The PDK used here is IHP SG13G2 with a modified .lib file: the timing, capacitance and power values were changed, while the .lef, .gds and wire RC files are unchanged. All results below are for the modified .lib, and differ from what the original PDK gives.

**src/rtl/mbist_session_pkg.sv**
```systemverilog
// mbist_session_pkg: shared state encoding and status codes for the MBIST self-repair session
// Contents: state_t (IDLE..DONE), STAT_* 2-bit status codes reported on status.
package mbist_session_pkg;
    typedef enum logic [2:0] {IDLE, CLEAR, RUN1, EVAL1, RUN2, EVAL2, DONE} state_t;
    localparam logic [1:0] STAT_PASS         = 2'b00;
    localparam logic [1:0] STAT_REPAIRED     = 2'b01;
    localparam logic [1:0] STAT_UNREPAIRABLE = 2'b10;
    localparam logic [1:0] STAT_TIMEOUT      = 2'b11;
endpackage

```
**src/rtl/mbist_fail_tracker.sv**
```systemverilog
// mbist_fail_tracker: MAX_REPAIRS-entry table of distinct failing addresses
// Ports: clk, rst (sync, active-low), clear (empties table), enable (accept strobes),
//        valid/addr (fail strobe), count (distinct fails stored, saturating), overflow (sticky).
module mbist_fail_tracker #(
    parameter int ADDR_WIDTH  = 5,
    parameter int MAX_REPAIRS = 2,
    parameter int CNT_WIDTH   = 4
) (
    input  logic                  clk,
    input  logic                  rst,
    input  logic                  clear,
    input  logic                  enable,
    input  logic                  valid,
    input  logic [ADDR_WIDTH-1:0] addr,
    output logic [CNT_WIDTH-1:0]  count,
    output logic                  overflow
);
    logic [ADDR_WIDTH-1:0]  tab [MAX_REPAIRS];
    logic [MAX_REPAIRS-1:0] used, sel;
    logic hit, store;
    // entries fill from bit 0 upward; sel is the lowest free slot, one-hot
    assign sel   = ~used & (used + 1'b1);
    assign store = enable && valid && !hit;
    always_comb begin
        hit = 1'b0;
        for (int i = 0; i < MAX_REPAIRS; i++)
            hit = hit || (used[i] && tab[i] == addr);
    end
    always_ff @(posedge clk) begin
        if (!rst || clear) begin
            used     <= '0;
            count    <= '0;
            overflow <= 1'b0;
        end else if (store) begin
            if (&used) overflow <= 1'b1;
            else begin
                used  <= used | sel;
                count <= count == '1 ? count : count + 1'b1;
            end
        end
    end
    always_ff @(posedge clk) begin
        for (int i = 0; i < MAX_REPAIRS; i++)
            if (store && sel[i]) tab[i] <= addr;
    end
endmodule

```
**src/rtl/mbist_session_ctrl.sv**
```systemverilog
// mbist_session_ctrl: sequences one MBIST/MBISR self-repair session with per-pass watchdog
// Ports: clk, rst (sync, active-low); start -> busy/done/status/fail_count;
//        bist_start/bist_abort out, bist_done/bist_fail_valid/bist_fail_addr in;
//        rep_clear/rep_lock to the MBISR controller. All outputs registered.
// Build option: define MBIST_RETEST_EN to add the locked verification pass (RUN2/EVAL2).
module mbist_session_ctrl #(
    parameter int ADDR_WIDTH     = 5,
    parameter int MAX_REPAIRS    = 2,
    parameter int CNT_WIDTH      = 4,
    parameter int TIMEOUT_CYCLES = 1024
) (
    input  logic                  clk,
    input  logic                  rst,
    input  logic                  start,
    output logic                  busy,
    output logic                  done,
    output logic [1:0]            status,
    output logic [CNT_WIDTH-1:0]  fail_count,
    output logic                  bist_start,
    output logic                  bist_abort,
    input  logic                  bist_done,
    input  logic                  bist_fail_valid,
    input  logic [ADDR_WIDTH-1:0] bist_fail_addr,
    output logic                  rep_clear,
    output logic                  rep_lock
);
    import mbist_session_pkg::*;
    localparam int WDW = $clog2(TIMEOUT_CYCLES);
    // wd holds k in the k-th run cycle; deciding at TIMEOUT-2 puts the registered
    // abort exactly TIMEOUT-1 cycles after the bist_start cycle
    localparam logic [WDW-1:0] WD_LAST = WDW'(TIMEOUT_CYCLES - 2);
    state_t state, state_n;
    logic [WDW-1:0] wd;
    logic [1:0] status_n;
    logic busy_n, done_n, bist_start_n, rep_clear_n, rep_lock_n;
    logic overflow, running, expire, trk_clear;
`ifdef MBIST_RETEST_EN
    logic retest_fail;
`endif
    assign running   = state == RUN1 || state == RUN2;
    assign expire    = running && !bist_done && wd == WD_LAST;
    assign trk_clear = state_n == CLEAR;
    mbist_fail_tracker #(
        .ADDR_WIDTH (ADDR_WIDTH),
        .MAX_REPAIRS(MAX_REPAIRS),
        .CNT_WIDTH  (CNT_WIDTH)
    ) u_tracker (
        .clk     (clk),
        .rst     (rst),
        .clear   (trk_clear),
        .enable  (state == RUN1),
        .valid   (bist_fail_valid),
        .addr    (bist_fail_addr),
        .count   (fail_count),
        .overflow(overflow)
    );
    always_comb begin
        state_n  = state;
        status_n = status;
        case (state)
            IDLE, DONE: if (start) begin
                state_n  = CLEAR;
                status_n = STAT_PASS;
            end
            CLEAR: state_n = RUN1;
            RUN1:  state_n = bist_done ? EVAL1 : expire ? DONE : RUN1;
            EVAL1: begin
`ifdef MBIST_RETEST_EN
                state_n = (fail_count != '0 && !overflow) ? RUN2 : DONE;
`else
                state_n = DONE;
`endif
                status_n = fail_count == '0 ? STAT_PASS : overflow ? STAT_UNREPAIRABLE : STAT_REPAIRED;
            end
`ifdef MBIST_RETEST_EN
            RUN2:  state_n = bist_done ? EVAL2 : expire ? DONE : RUN2;
            EVAL2: begin
                state_n  = DONE;
                status_n = retest_fail ? STAT_UNREPAIRABLE : STAT_REPAIRED;
            end
`endif
            default: state_n = IDLE;
        endcase
        if (expire) status_n = STAT_TIMEOUT;
    end
    assign busy_n       = state_n inside {CLEAR, RUN1, EVAL1, RUN2, EVAL2};
    assign done_n       = state_n == DONE;
    assign rep_clear_n  = state_n == CLEAR;
    assign bist_start_n = (state_n == RUN1 && state != RUN1) || (state_n == RUN2 && state != RUN2);
`ifdef MBIST_RETEST_EN
    assign rep_lock_n   = state_n == RUN2 || state_n == EVAL2;
`else
    assign rep_lock_n   = 1'b0;
`endif
    always_ff @(posedge clk) begin
        if (!rst) begin
            state      <= IDLE;
            busy       <= 1'b0;
            done       <= 1'b0;
            status     <= STAT_PASS;
            bist_start <= 1'b0;
            bist_abort <= 1'b0;
            rep_clear  <= 1'b0;
            rep_lock   <= 1'b0;
            wd         <= '0;
        end else begin
            state      <= state_n;
            busy       <= busy_n;
            done       <= done_n;
            status     <= status_n;
            bist_start <= bist_start_n;
            bist_abort <= expire;
            rep_clear  <= rep_clear_n;
            rep_lock   <= rep_lock_n;
            wd         <= (running && state_n == state) ? wd + 1'b1 : '0;
        end
    end
`ifdef MBIST_RETEST_EN
    always_ff @(posedge clk) begin
        if (!rst || state_n == CLEAR) retest_fail <= 1'b0;
        else if (state == RUN2 && bist_fail_valid) retest_fail <= 1'b1;
    end
`endif
endmodule

```
**config.mk**
```make
export PLATFORM = ihp-sg13g2
export DESIGN_NAME = mbist_session_ctrl
export DESIGN_NICKNAME = d
export VERILOG_FILES = /design/src/rtl/mbist_session_pkg.sv /design/src/rtl/mbist_fail_tracker.sv /design/src/rtl/mbist_session_ctrl.sv
export SDC_FILE = /design/constraint.sdc
export NUM_CORES = 1
export LEC_CHECK = 0
export BUFFER_PORTS_ARGS = -buffer_cell sg13g2_buf_1
export CORE_MARGIN = 20
export CORE_UTILIZATION = 32
export CTS_BUF_LIST = sg13g2_buf_16
export DETAILED_ROUTE_END_ITERATION = 7
export GPL_ROUTABILITY_DRIVEN = 0
export GPL_TIMING_DRIVEN = 0
export LIB_FILES = /design/modified/sg13g2_stdcell_typ_1p20V_25C.lib
export PLACE_DENSITY = 0.51
export RECOVER_POWER = 50
export SLEW_MARGIN = 20
export SYNTH_ARGS = -nofsm -noshare
export SYNTH_HDL_FRONTEND = slang
export SYNTH_SLANG_ARGS = --single-unit
```
**constraint.sdc**
```tcl
create_clock -name clk -period 1.87 [get_ports clk]
set_clock_uncertainty 0.15 [all_clocks]
set_input_delay 0.187 -clock clk [delete_from_list [all_inputs] [get_ports clk]]
set_output_delay 0.187 -clock clk [all_outputs]
set_load 0.1 [all_outputs]
```
**ihp-sg13g2_excerpts/config.mk**
```make
# From ihp-sg13g2/config.mk (excerpt)
# A value set with ?= is a default, which the design's own settings replace.
export DONT_USE_CELLS += \
sg13g2_lgcp_1 \
sg13g2_sighold \
sg13g2_slgcp_1 \
sg13g2_dfrbp_2
export IO_PLACER_V ?= Metal2
export IO_PLACER_H ?= Metal3
export CORE_MARGIN ?= 17.5
export PLACE_DENSITY ?= 0.65
export MIN_ROUTING_LAYER    ?= Metal2
export MAX_ROUTING_LAYER    ?= Metal5
```
**ihp-sg13g2_excerpts/tech.lef**
```lef
# From ihp-sg13g2/lef/sg13g2_tech.lef (excerpt)
LAYER Metal1
  TYPE ROUTING ;
  DIRECTION HORIZONTAL ;
  PITCH 0.42 ;
  WIDTH 0.16 ;
END Metal1
LAYER Metal2
  TYPE ROUTING ;
  DIRECTION VERTICAL ;
  PITCH 0.48 ;
  WIDTH 0.20 ;
END Metal2
LAYER Metal3
  TYPE ROUTING ;
  DIRECTION HORIZONTAL ;
  PITCH 0.42 ;
  WIDTH 0.20 ;
END Metal3
LAYER Metal4
  TYPE ROUTING ;
  DIRECTION VERTICAL ;
  PITCH 0.48 ;
  WIDTH 0.20 ;
END Metal4
LAYER Metal5
  TYPE ROUTING ;
  DIRECTION HORIZONTAL ;
  PITCH 0.42 ;
  WIDTH 0.20 ;
END Metal5
# From ihp-sg13g2/lef/sg13g2_stdcell.lef (excerpt)
SITE CoreSite
  CLASS CORE ;
  SIZE 0.48 BY 3.78 ;
END CoreSite
```
**ihp-sg13g2_excerpts/setRC.tcl**
```tcl
# From ihp-sg13g2/setRC.tcl (excerpt)
# Resistance in kohm and capacitance in pF, per um of wire. Final timing uses extracted values instead.
set_layer_rc -layer Metal2 -resistance 2.53519E-03 -capacitance 1.69121E-04
set_layer_rc -layer Metal3 -resistance 1.54329E-03 -capacitance 1.82832E-04
set_layer_rc -layer Metal4 -resistance 6.31424E-04 -capacitance 1.66454E-04
set_layer_rc -layer Metal5 -resistance 6.84051E-04 -capacitance 8.57431E-05
set_wire_rc -signal -resistance 2.07259E-03 -capacitance 1.73072E-04
set_wire_rc -clock -resistance 2.48603E-03 -capacitance 1.44812E-04
```
**ihp-sg13g2_excerpts/modified/cells.lib**
```liberty
/* Modified .lib (not the original IHP SG13G2 values) */
/* An excerpt, not the whole library; the values are the modified ones that the flow read. It holds,
   for a selection of cell families, the type with the most instances after synthesis. Some cells of
   the worst setup path after synthesis are included. Delay tables are given for some arcs of that
   path, cut to the rows and columns near its slews and loads. Where several tables fit an arc's
   edges, the slowest sets its delay; tables that set no delay on this path are left out. The other
   tables are samples, cut to their first index points. Other cells, attributes and tables are
   omitted. */
/* /design/modified/sg13g2_stdcell_typ_1p20V_25C.lib (modified) */
library (sg13g2_stdcell_typ_1p20V_25C) {
  delay_model : table_lookup;
  capacitive_load_unit (1,pf);
  leakage_power_unit : "1pW";
  time_unit : "1ns";
  voltage_unit : "1V";
  nom_voltage : 1.2;
  power_lut_template (POWER_7x7ds1) {
    variable_1 : input_transition_time;
    variable_2 : total_output_net_capacitance;
  }
  lu_table_template (TIMING_DELAY_7x7ds1) {
    variable_1 : input_net_transition;
    variable_2 : total_output_net_capacitance;
  }
  power_lut_template (passive_POWER_7x1ds1) {
    variable_1 : input_transition_time;
  }
  cell (sg13g2_a21oi_1) {
    area : 9.072;
    cell_leakage_power : 103.029;
    pin (Y) {
      direction : "output";
      function : "!((A1*A2)+B1)";
      timing () {
        related_pin : "A1";
        timing_sense : negative_unate;
        timing_type : combinational;
        cell_rise (TIMING_DELAY_7x7ds1) {
          index_1 ("0.0186, 0.0966");
          index_2 ("0.001, 0.0234, 0.039");
          values ( \
            "0.0530085, 0.201934, 0.303672", \
            "0.082092, 0.238613, 0.340829" \
          );
        }
      }
    }
    pin (A1) {
      direction : "input";
      capacitance : 0.00316462;
      rise_capacitance : 0.00313522;
      fall_capacitance : 0.00319402;
    }
    pin (A2) {
      direction : "input";
      capacitance : 0.00320196;
      rise_capacitance : 0.00325061;
      fall_capacitance : 0.00315332;
    }
    pin (B1) {
      direction : "input";
      capacitance : 0.0030222;
      rise_capacitance : 0.00309624;
      fall_capacitance : 0.00294818;
    }
  }
  cell (sg13g2_and4_1) {
    area : 14.5152;
    cell_leakage_power : 115.451;
    pin (X) {
      direction : "output";
      function : "(A*B*C*D)";
      timing () {
        related_pin : "D";
        timing_sense : positive_unate;
        timing_type : combinational;
        cell_rise (TIMING_DELAY_7x7ds1) {
          index_1 ("0.0186, 0.0966");
          index_2 ("0.001, 0.0234");
          values ( \
            "0.175983, 0.280369", \
            "0.2112, 0.316068" \
          );
        }
      }
    }
    pin (A) {
      direction : "input";
      capacitance : 0.00282003;
      rise_capacitance : 0.00280412;
      fall_capacitance : 0.00283594;
    }
    pin (B) {
      direction : "input";
      capacitance : 0.00296999;
      rise_capacitance : 0.00301101;
      fall_capacitance : 0.00292896;
    }
    pin (C) {
      direction : "input";
      capacitance : 0.00296452;
      rise_capacitance : 0.00301661;
      fall_capacitance : 0.00291242;
    }
    pin (D) {
      direction : "input";
      capacitance : 0.00297399;
      rise_capacitance : 0.00303732;
      fall_capacitance : 0.00291064;
    }
  }
  cell (sg13g2_buf_1) {
    area : 7.2576;
    cell_leakage_power : 143.412;
    pin (X) {
      direction : "output";
      function : "A";
    }
    pin (A) {
      direction : "input";
      capacitance : 0.00217285;
      rise_capacitance : 0.00220102;
      fall_capacitance : 0.00214469;
    }
  }
  cell (sg13g2_buf_8) {
    area : 23.5872;
    pin (X) {
      direction : "output";
      function : "A";
      timing () {
        related_pin : "A";
        timing_sense : positive_unate;
        timing_type : combinational;
        cell_rise (TIMING_DELAY_7x7ds1) {
          index_1 ("0.0186, 0.0966");
          index_2 ("0.001, 0.1872, 0.312");
          values ( \
            "0.0737489, 0.169899, 0.227803", \
            "0.123656, 0.221357, 0.279065" \
          );
        }
      }
    }
    pin (A) {
      direction : "input";
      capacitance : 0.00822315;
      rise_capacitance : 0.0083605;
      fall_capacitance : 0.00808581;
    }
  }
  cell (sg13g2_dfrbpq_1) {
    area : 48.9888;
    cell_leakage_power : 418.623;
    pin (Q) {
      direction : "output";
      function : "IQ";
      timing () {
        related_pin : "CLK";
        timing_sense : non_unate;
        timing_type : rising_edge;
        cell_fall (TIMING_DELAY_7x7ds1) {
          index_1 ("0.0186, 0.0966, 0.174");
          index_2 ("0.108, 0.18, 0.3");
          values ( \
            "0.46385, 0.64988, 0.959725", \
            "0.507948, 0.694518, 1.00381", \
            "0.537427, 0.72341, 1.0333" \
          );
        }
      }
    }
    pin (CLK) {
      direction : "input";
      capacitance : 0.00293586;
      rise_capacitance : 0.00314751;
      fall_capacitance : 0.00268893;
      internal_power () {
        rise_power (passive_POWER_7x1ds1) {
          index_1 ("0.0186, 0.0966, 0.174");
          values ( \
            "0.0134771, 0.0130058, 0.013038" \
          );
        }
      }
    }
    pin (D) {
      direction : "input";
      capacitance : 0.0015048;
      rise_capacitance : 0.0014941;
      fall_capacitance : 0.0015155;
    }
    pin (RESET_B) {
      direction : "input";
      capacitance : 0.00539186;
      rise_capacitance : 0.00540239;
      fall_capacitance : 0.00538308;
    }
    ff (IQ,IQN) {
      clear : "RESET_B'";
      clocked_on : "CLK";
      next_state : "D";
    }
  }
  cell (sg13g2_inv_1) {
    area : 5.4432;
    cell_leakage_power : 96.3949;
    pin (Y) {
      direction : "output";
      function : "!(A)";
      timing () {
        related_pin : "A";
        timing_sense : negative_unate;
        timing_type : combinational;
        cell_rise (TIMING_DELAY_7x7ds1) {
          index_1 ("0.0186, 0.0966, 0.174");
          index_2 ("0.001, 0.0234, 0.039");
          values ( \
            "0.0252946, 0.104423, 0.157609", \
            "0.0489951, 0.156676, 0.211981", \
            "0.0608349, 0.198067, 0.259822" \
          );
        }
      }
    }
    pin (A) {
      direction : "input";
      capacitance : 0.0030395;
      rise_capacitance : 0.00309435;
      fall_capacitance : 0.00298465;
    }
  }
  cell (sg13g2_mux2_1) {
    area : 18.144;
    cell_leakage_power : 327.631;
    pin (X) {
      direction : "output";
      function : "(!S*A0)+(S*A1)";
      timing () {
        related_pin : "S";
        timing_sense : negative_unate;
        timing_type : combinational;
        when : "(A0 * !A1)";
        cell_fall (TIMING_DELAY_7x7ds1) {
          index_1 ("0.0186, 0.0966");
          index_2 ("0.001, 0.0234, 0.039");
          values ( \
            "0.203752, 0.300885, 0.353992", \
            "0.252828, 0.349856, 0.403142" \
          );
        }
      }
      internal_power () {
        related_pin : "S";
        rise_power (POWER_7x7ds1) {
          index_1 ("0.0186, 0.0966");
          index_2 ("0.001, 0.0234, 0.039");
          values ( \
            "0.00653527, 0.00680931, 0.00682911", \
            "0.00646951, 0.00672965, 0.00677169" \
          );
        }
      }
    }
    pin (A0) {
      direction : "input";
      capacitance : 0.00342008;
      rise_capacitance : 0.0034723;
      fall_capacitance : 0.00336784;
    }
    pin (A1) {
      direction : "input";
      capacitance : 0.00354807;
      rise_capacitance : 0.00360009;
      fall_capacitance : 0.00349605;
    }
    pin (S) {
      direction : "input";
      capacitance : 0.00621188;
      rise_capacitance : 0.00626881;
      fall_capacitance : 0.00615496;
    }
  }
  cell (sg13g2_nand2_1) {
    area : 7.2576;
    cell_leakage_power : 56.0595;
    pin (Y) {
      direction : "output";
      function : "!(A*B)";
    }
    pin (A) {
      direction : "input";
      capacitance : 0.00328996;
      rise_capacitance : 0.00333751;
      fall_capacitance : 0.00324241;
    }
    pin (B) {
      direction : "input";
      capacitance : 0.00339506;
      rise_capacitance : 0.00352947;
      fall_capacitance : 0.00326063;
    }
  }
  cell (sg13g2_nand3b_1) {
    area : 12.7008;
    pin (Y) {
      direction : "output";
      function : "!(!A_N*B*C)";
      timing () {
        related_pin : "A_N";
        timing_sense : positive_unate;
        timing_type : combinational;
        cell_fall (TIMING_DELAY_7x7ds1) {
          index_1 ("0.0186, 0.0966");
          index_2 ("0.001, 0.0234");
          values ( \
            "0.0974696, 0.273993", \
            "0.137868, 0.314415" \
          );
        }
      }
    }
    pin (A_N) {
      direction : "input";
      capacitance : 0.00253372;
      rise_capacitance : 0.00256787;
      fall_capacitance : 0.00249955;
    }
    pin (B) {
      direction : "input";
      capacitance : 0.00338932;
      rise_capacitance : 0.00350982;
      fall_capacitance : 0.00326881;
    }
    pin (C) {
      direction : "input";
      capacitance : 0.00340842;
      rise_capacitance : 0.00354671;
      fall_capacitance : 0.00327012;
    }
  }
  cell (sg13g2_nor2_1) {
    area : 7.2576;
    cell_leakage_power : 78.7773;
    pin (Y) {
      direction : "output";
      function : "!(A+B)";
      timing () {
        related_pin : "A";
        timing_sense : negative_unate;
        timing_type : combinational;
        cell_rise (TIMING_DELAY_7x7ds1) {
          index_1 ("0.0186, 0.0966, 0.174");
          index_2 ("0.001, 0.0234, 0.039");
          values ( \
            "0.0406895, 0.167729, 0.254815", \
            "0.0636423, 0.197919, 0.285297", \
            "0.076114, 0.22426, 0.312753" \
          );
        }
      }
    }
    pin (A) {
      direction : "input";
      capacitance : 0.00364882;
      rise_capacitance : 0.00361462;
      fall_capacitance : 0.00368302;
    }
    pin (B) {
      direction : "input";
      capacitance : 0.00350287;
      rise_capacitance : 0.00359132;
      fall_capacitance : 0.00341441;
    }
  }
  cell (sg13g2_o21ai_1) {
    area : 9.072;
    cell_leakage_power : 102.578;
    pin (Y) {
      direction : "output";
      function : "!((A1+A2)*B1)";
      timing () {
        related_pin : "A1";
        timing_sense : negative_unate;
        timing_type : combinational;
        cell_rise (TIMING_DELAY_7x7ds1) {
          index_1 ("0.0186, 0.0966, 0.174");
          index_2 ("0.001, 0.0234");
          values ( \
            "0.0688467, 0.230336", \
            "0.0982087, 0.263713", \
            "0.117301, 0.292278" \
          );
        }
      }
    }
    pin (A1) {
      direction : "input";
      capacitance : 0.00374242;
      rise_capacitance : 0.00384524;
      fall_capacitance : 0.0036396;
    }
    pin (A2) {
      direction : "input";
      capacitance : 0.00370807;
      rise_capacitance : 0.00391557;
      fall_capacitance : 0.00350056;
    }
    pin (B1) {
      direction : "input";
      capacitance : 0.00356269;
      rise_capacitance : 0.00366258;
      fall_capacitance : 0.0034628;
    }
  }
  cell (sg13g2_or4_1) {
    area : 14.5152;
    cell_leakage_power : 125.35;
    pin (X) {
      direction : "output";
      function : "(A+B+C+D)";
      timing () {
        related_pin : "A";
        timing_sense : positive_unate;
        timing_type : combinational;
        cell_rise (TIMING_DELAY_7x7ds1) {
          index_1 ("0.0186, 0.0966, 0.174");
          index_2 ("0.001, 0.0234");
          values ( \
            "0.120239, 0.2442", \
            "0.196921, 0.32061", \
            "0.24991, 0.375797" \
          );
        }
      }
    }
    pin (A) {
      direction : "input";
      capacitance : 0.00214792;
      rise_capacitance : 0.00215885;
      fall_capacitance : 0.00213698;
    }
    pin (B) {
      direction : "input";
      capacitance : 0.00207263;
      rise_capacitance : 0.00210177;
      fall_capacitance : 0.00204351;
    }
    pin (C) {
      direction : "input";
      capacitance : 0.00204544;
      rise_capacitance : 0.00208776;
      fall_capacitance : 0.00200314;
    }
    pin (D) {
      direction : "input";
      capacitance : 0.0019773;
      rise_capacitance : 0.00206385;
      fall_capacitance : 0.00189075;
    }
  }
  cell (sg13g2_tiehi) {
    area : 7.2576;
    cell_leakage_power : 45.2916;
    pin (L_HI) {
      direction : "output";
      function : "1";
    }
  }
  cell (sg13g2_xor2_1) {
    area : 14.5152;
    cell_leakage_power : 170.032;
    pin (X) {
      direction : "output";
      function : "(A^B)";
      timing () {
        related_pin : "A";
        timing_sense : non_unate;
        timing_type : combinational;
        cell_rise (TIMING_DELAY_7x7ds1) {
          index_1 ("0.0186, 0.0966, 0.174");
          index_2 ("0.001, 0.0234");
          values ( \
            "0.0575517, 0.186854", \
            "0.0855928, 0.219292", \
            "0.102753, 0.246597" \
          );
        }
      }
      internal_power () {
        related_pin : "B";
        rise_power (POWER_7x7ds1) {
          index_1 ("0.0186, 0.0966");
          index_2 ("0.001, 0.0234, 0.039");
          values ( \
            "0.00690204, 0.00649535, 0.0062851", \
            "0.00622517, 0.00617125, 0.0060354" \
          );
        }
      }
    }
    pin (A) {
      direction : "input";
      capacitance : 0.00626234;
      rise_capacitance : 0.00633688;
      fall_capacitance : 0.0061878;
    }
    pin (B) {
      direction : "input";
      capacitance : 0.00559781;
      rise_capacitance : 0.00568628;
      fall_capacitance : 0.00550935;
    }
  }
}
```
Results with the modified .lib:
# Cells and area after synthesis, for the excerpt's cell types
[synth_cells_by_type]
columns = ["cell", "n", "area_um2"]
rows = [
  ["dfrbpq_1", 36, 1763.6],
  ["nor2_1", 21, 152.4],
  ["xor2_1", 12, 174.2],
  ["nand2_1", 12, 87.1],
  ["mux2_1", 10, 181.4],
  ["inv_1", 8, 43.5],
  ["a21oi_1", 7, 63.5],
  ["o21ai_1", 5, 45.4],
  ["and4_1", 4, 58.1],
  ["buf_1", 4, 29.0],
  ["buf_8", 2, 47.2],
  ["or4_1", 1, 14.5],
  ["nand3b_1", 1, 12.7],
  ["tiehi", 1, 7.3],
  ["other types (18)", 59, 674.9],
  ["all cells", 183, 3354.8],
]

# Slew, load and delay along the worst setup path after synthesis
# No wires, ideal clock.
[synth_path_start]
path_kind = "register to register"
launch_clock_arrival_ns = 0.0000
[synth_arcs]
columns = ["cell", "arc", "edge_in_out", "in_slew_ns", "output_load_pF", "cell_delay_ns", "t_out_ns"]
rows = [
  ["dfrbpq_1", "CLK to Q", "rise to fall", 0.0000, 0.1161, 0.4742, 0.4742],
  ["buf_16", "A to X", "fall to fall", 0.4159, 0.0282, 0.2369, 0.7111],
  ["nand2b_2", "A_N to Y", "fall to fall", 0.0511, 0.0116, 0.1590, 0.8701],
  ["nand3b_1", "A_N to Y", "fall to fall", 0.0677, 0.0117, 0.2070, 1.0772],
  ["inv_1", "A to Y", "fall to rise", 0.1583, 0.0066, 0.0911, 1.1682],
  ["and4_1", "D to X", "rise to rise", 0.0735, 0.0084, 0.2352, 1.4034],
  ["buf_8", "A to X", "rise to rise", 0.0755, 0.0313, 0.1260, 1.5294],
  ["mux2_1", "S to X", "rise to fall", 0.0416, 0.0015, 0.2204, 1.7498],
]
[synth_path_end]
t_arrival_ns = 1.7498
required_time_ns = 1.5712
setup_slack_ns = -0.1786

Results with the modified .lib:
==> impl_metrics.ini <==
[clock_network]
clock_tree.root_cell = buf_16
cts_num_sinks = 36
hold_buffers = 0
insertion_delay_ns = 0.22
cts_tree = built
cts_buffer_depth = 2
h-tree-depth = 3
cts-buffers-inserted = 9
clk_pin_slew_worst_paths_ns = 0.03

[floorplan]
nWellTaps = 0
rows = 26
die-area_sq_um = 20270
core_area_sq_um = 10000
die_h_microns = 142.4
start_util = 0.3354
die_width_microns = 142.4
pin_count = 22

[timing]
rsz0062_at_grt = no
finalCritPeriodShare = 0.9264
max_freq_mhz = 577.3
max_slew_margin = 0.7768
slew_violations = 0
worstMarginPinSlew_ns = 0.5597
setup_viol_count_final = 0
hold_slack_ns = 0.06224
finalHoldViolCount = 0
drv_fanout = 0
finalCriticalPeriod_ns = 1.732
layout_setup_ws_ns = 0.1377

[route]
initialDrtViolationCount = 37
wl_metal4_microns = 101
drtAntennaViolNets = 0
drcViolationCount = 0
viasPerCell = 5.095
wl_metal2_microns = 2665
metal3WireLength_microns = 2181
post_drt_wl_per_cell_microns = 18.81
wirelength_microns = 4948
vias = 1340
drt_first_pass_iters = 4

[global_routing]
grt_pass1_vias = 1428
grt_usage = 0.03757
grt_pass1_wl_microns = 8236
antenna_found_initial = 0
gr-total-overflow = 0
grt_start_max_net_pins = 9

[layout]
final_cell_mix = 36 x tiehi, 35 x dfrbpq_1, 28 x buf_1, 21 x nor2_1, 15 x inv_1
diodes = 0
final_area_sq_um = 4289
fillCellCount = 622
finalNetCount = 268
syn_to_final_growth_pct = 27.85
final_common_cell = tiehi
drive_gt1_frac = 0.09506
final_cells = 263

[setup_path]
r2r-start = state[0]$_SDFF_PN0_
cp-start-kind = flip-flop
cp.arrival_ns = 1.65
critPathRequiredTime_ns = 1.79
crit_start = state[0]$_SDFF_PN0_
endpoint_kind = flip-flop
path_max_fanout = 8
path_class = reg2reg

[yosys]
seq_area_frac_synth = 0.5257
synth.ff_latch_count = 36
syn_area_sq_um = 3355
syn-mean-instance-area_sq_um = 18.33
yosysWarnings = 1
synth.distinct_cells = 32
syn_inst = 183

[hold_path]
worstHoldStart = rst
hp-class = in2reg

[placed_design]
dp_hpwl_microns = 3675
pre_cts_ws_ns = -0.1458
dpl-instance-area_sq_um = 3785
dp.cells = 242
portBuffers = 19

[job]
cap_violations = 0

[power]
powerDensity_nw_per_um2 = 545.8
power.total_mw = 2.341
vdd_drop_max_mv = 6.250
leakage_nw = 309.5

[outcome]
outcome = complete, no violations
-- metal layers --
metal   global-route usage  part of all wire
Metal2             0.09591              0.54
Metal3             0.05884              0.44
Metal5                   0                 0
Metal4                   0             0.020
-- through the flow --
stage / TNS (ns) / utilization
floorplan: 0 / -
global placement: 0 / 0.3748
detailed placement: -1.578 / 0.3784
CTS: 0 / 0.4280
global route: 0 / 0.4289
finish: 0 / 0.4289
-- area by class of cell --
class	count	area (sq um)	area share
clock buffer	9	408.2	0.09518
timing repair buffer	30	264.9	0.06176
inverter	10	61.69	0.01438
buffer	7	85.28	0.01988
sequential	36	1765	0.4116
clock inverter	7	38.10	0.008883
tie	37	268.5	0.06261
multi-input combinational	127	1397	0.3257
-- flip-flops by register name, indices dropped and copies added (netlist names) --
name,cells
u_tracker.used,2
u_tracker.count,4
wd,10
state,2
status,2
bist_start,1
bist_abort,1
u_tracker.overflow,1
done,1
busy,1
u_tracker.tab,10
rep_clear,1
-- repair_timing --
item / in CTS / in global routing
setup buffers: 5 / 1
pin swaps: 0 / 1
resized for setup: 3 / 6
endpoints found under the setup margin: 18 / 22
-- power breakdown --
group | total, mW | switching [mW] | internal (mW)
clock | 0.767 | 0.275 | 0.491
combinational | 0.170 | 0.108 | 0.0618
sequential | 1.40 | 0.0259 | 1.38
-- worst paths after layout --
kind,end,slack (ns),depth (start not counted)
hold / removal,bist_abort$_SDFF_PN0_,0.06,2
hold reg to reg,u_tracker.overflow$_SDFFE_PP0P_,0.21,2
setup reg to reg,u_tracker.tab[0][4]$_DFFE_PP_,0.14,9
setup / recovery,u_tracker.tab[0][4]$_DFFE_PP_,0.14,9
-- synthesized netlist by cell type, drive strengths merged --
master	count	area, sq um
a21oi	8	78.02
tielo	1	7.258
xnor2	8	116.1
mux2	10	181.4
nand3	5	45.36
dfrbpq	36	1764
and4	4	58.06
nor2b	7	63.50
buf	8	130.6
nand2	12	87.09
nand2b	7	68.95
tiehi	1	7.258
nor4	5	54.43
nand4	4	43.55
or4	1	14.52
o21ai	5	45.36
a22oi	1	10.85
and2	4	36.29
inv	10	61.69
and3	3	38.10
xor2	12	174.2
nor3	5	45.36
nor2	21	152.4
a221oi	4	58.06
nand3b	1	12.70
-- cells by family (layout without fill, tap and decap cells) --
family,count (synthesis),in the layout,share of synthesized area
AND/OR/NAND/NOR,79,79,0.2147
flip-flops,36,36,0.5257
XOR/XNOR,20,20,0.08653
AO/OA/AOI/OAI,18,18,0.05732
buffers and inverters,18,63,0.05733
multiplexers,10,10,0.05408
other,2,37,0.004327
-- worst max-delay path: stages (launching register included) --
cell and delay (ns):
dfrbpq_1 0.20, buf_2 0.11, buf_2 0.17, inv_4 0.08
nand3b_1 0.15, buf_2 0.16, a21oi_2 0.08, and2_1 0.14
buf_8 0.12, mux2_1 0.23
Note: power is estimated with default switching activity, not from simulation.
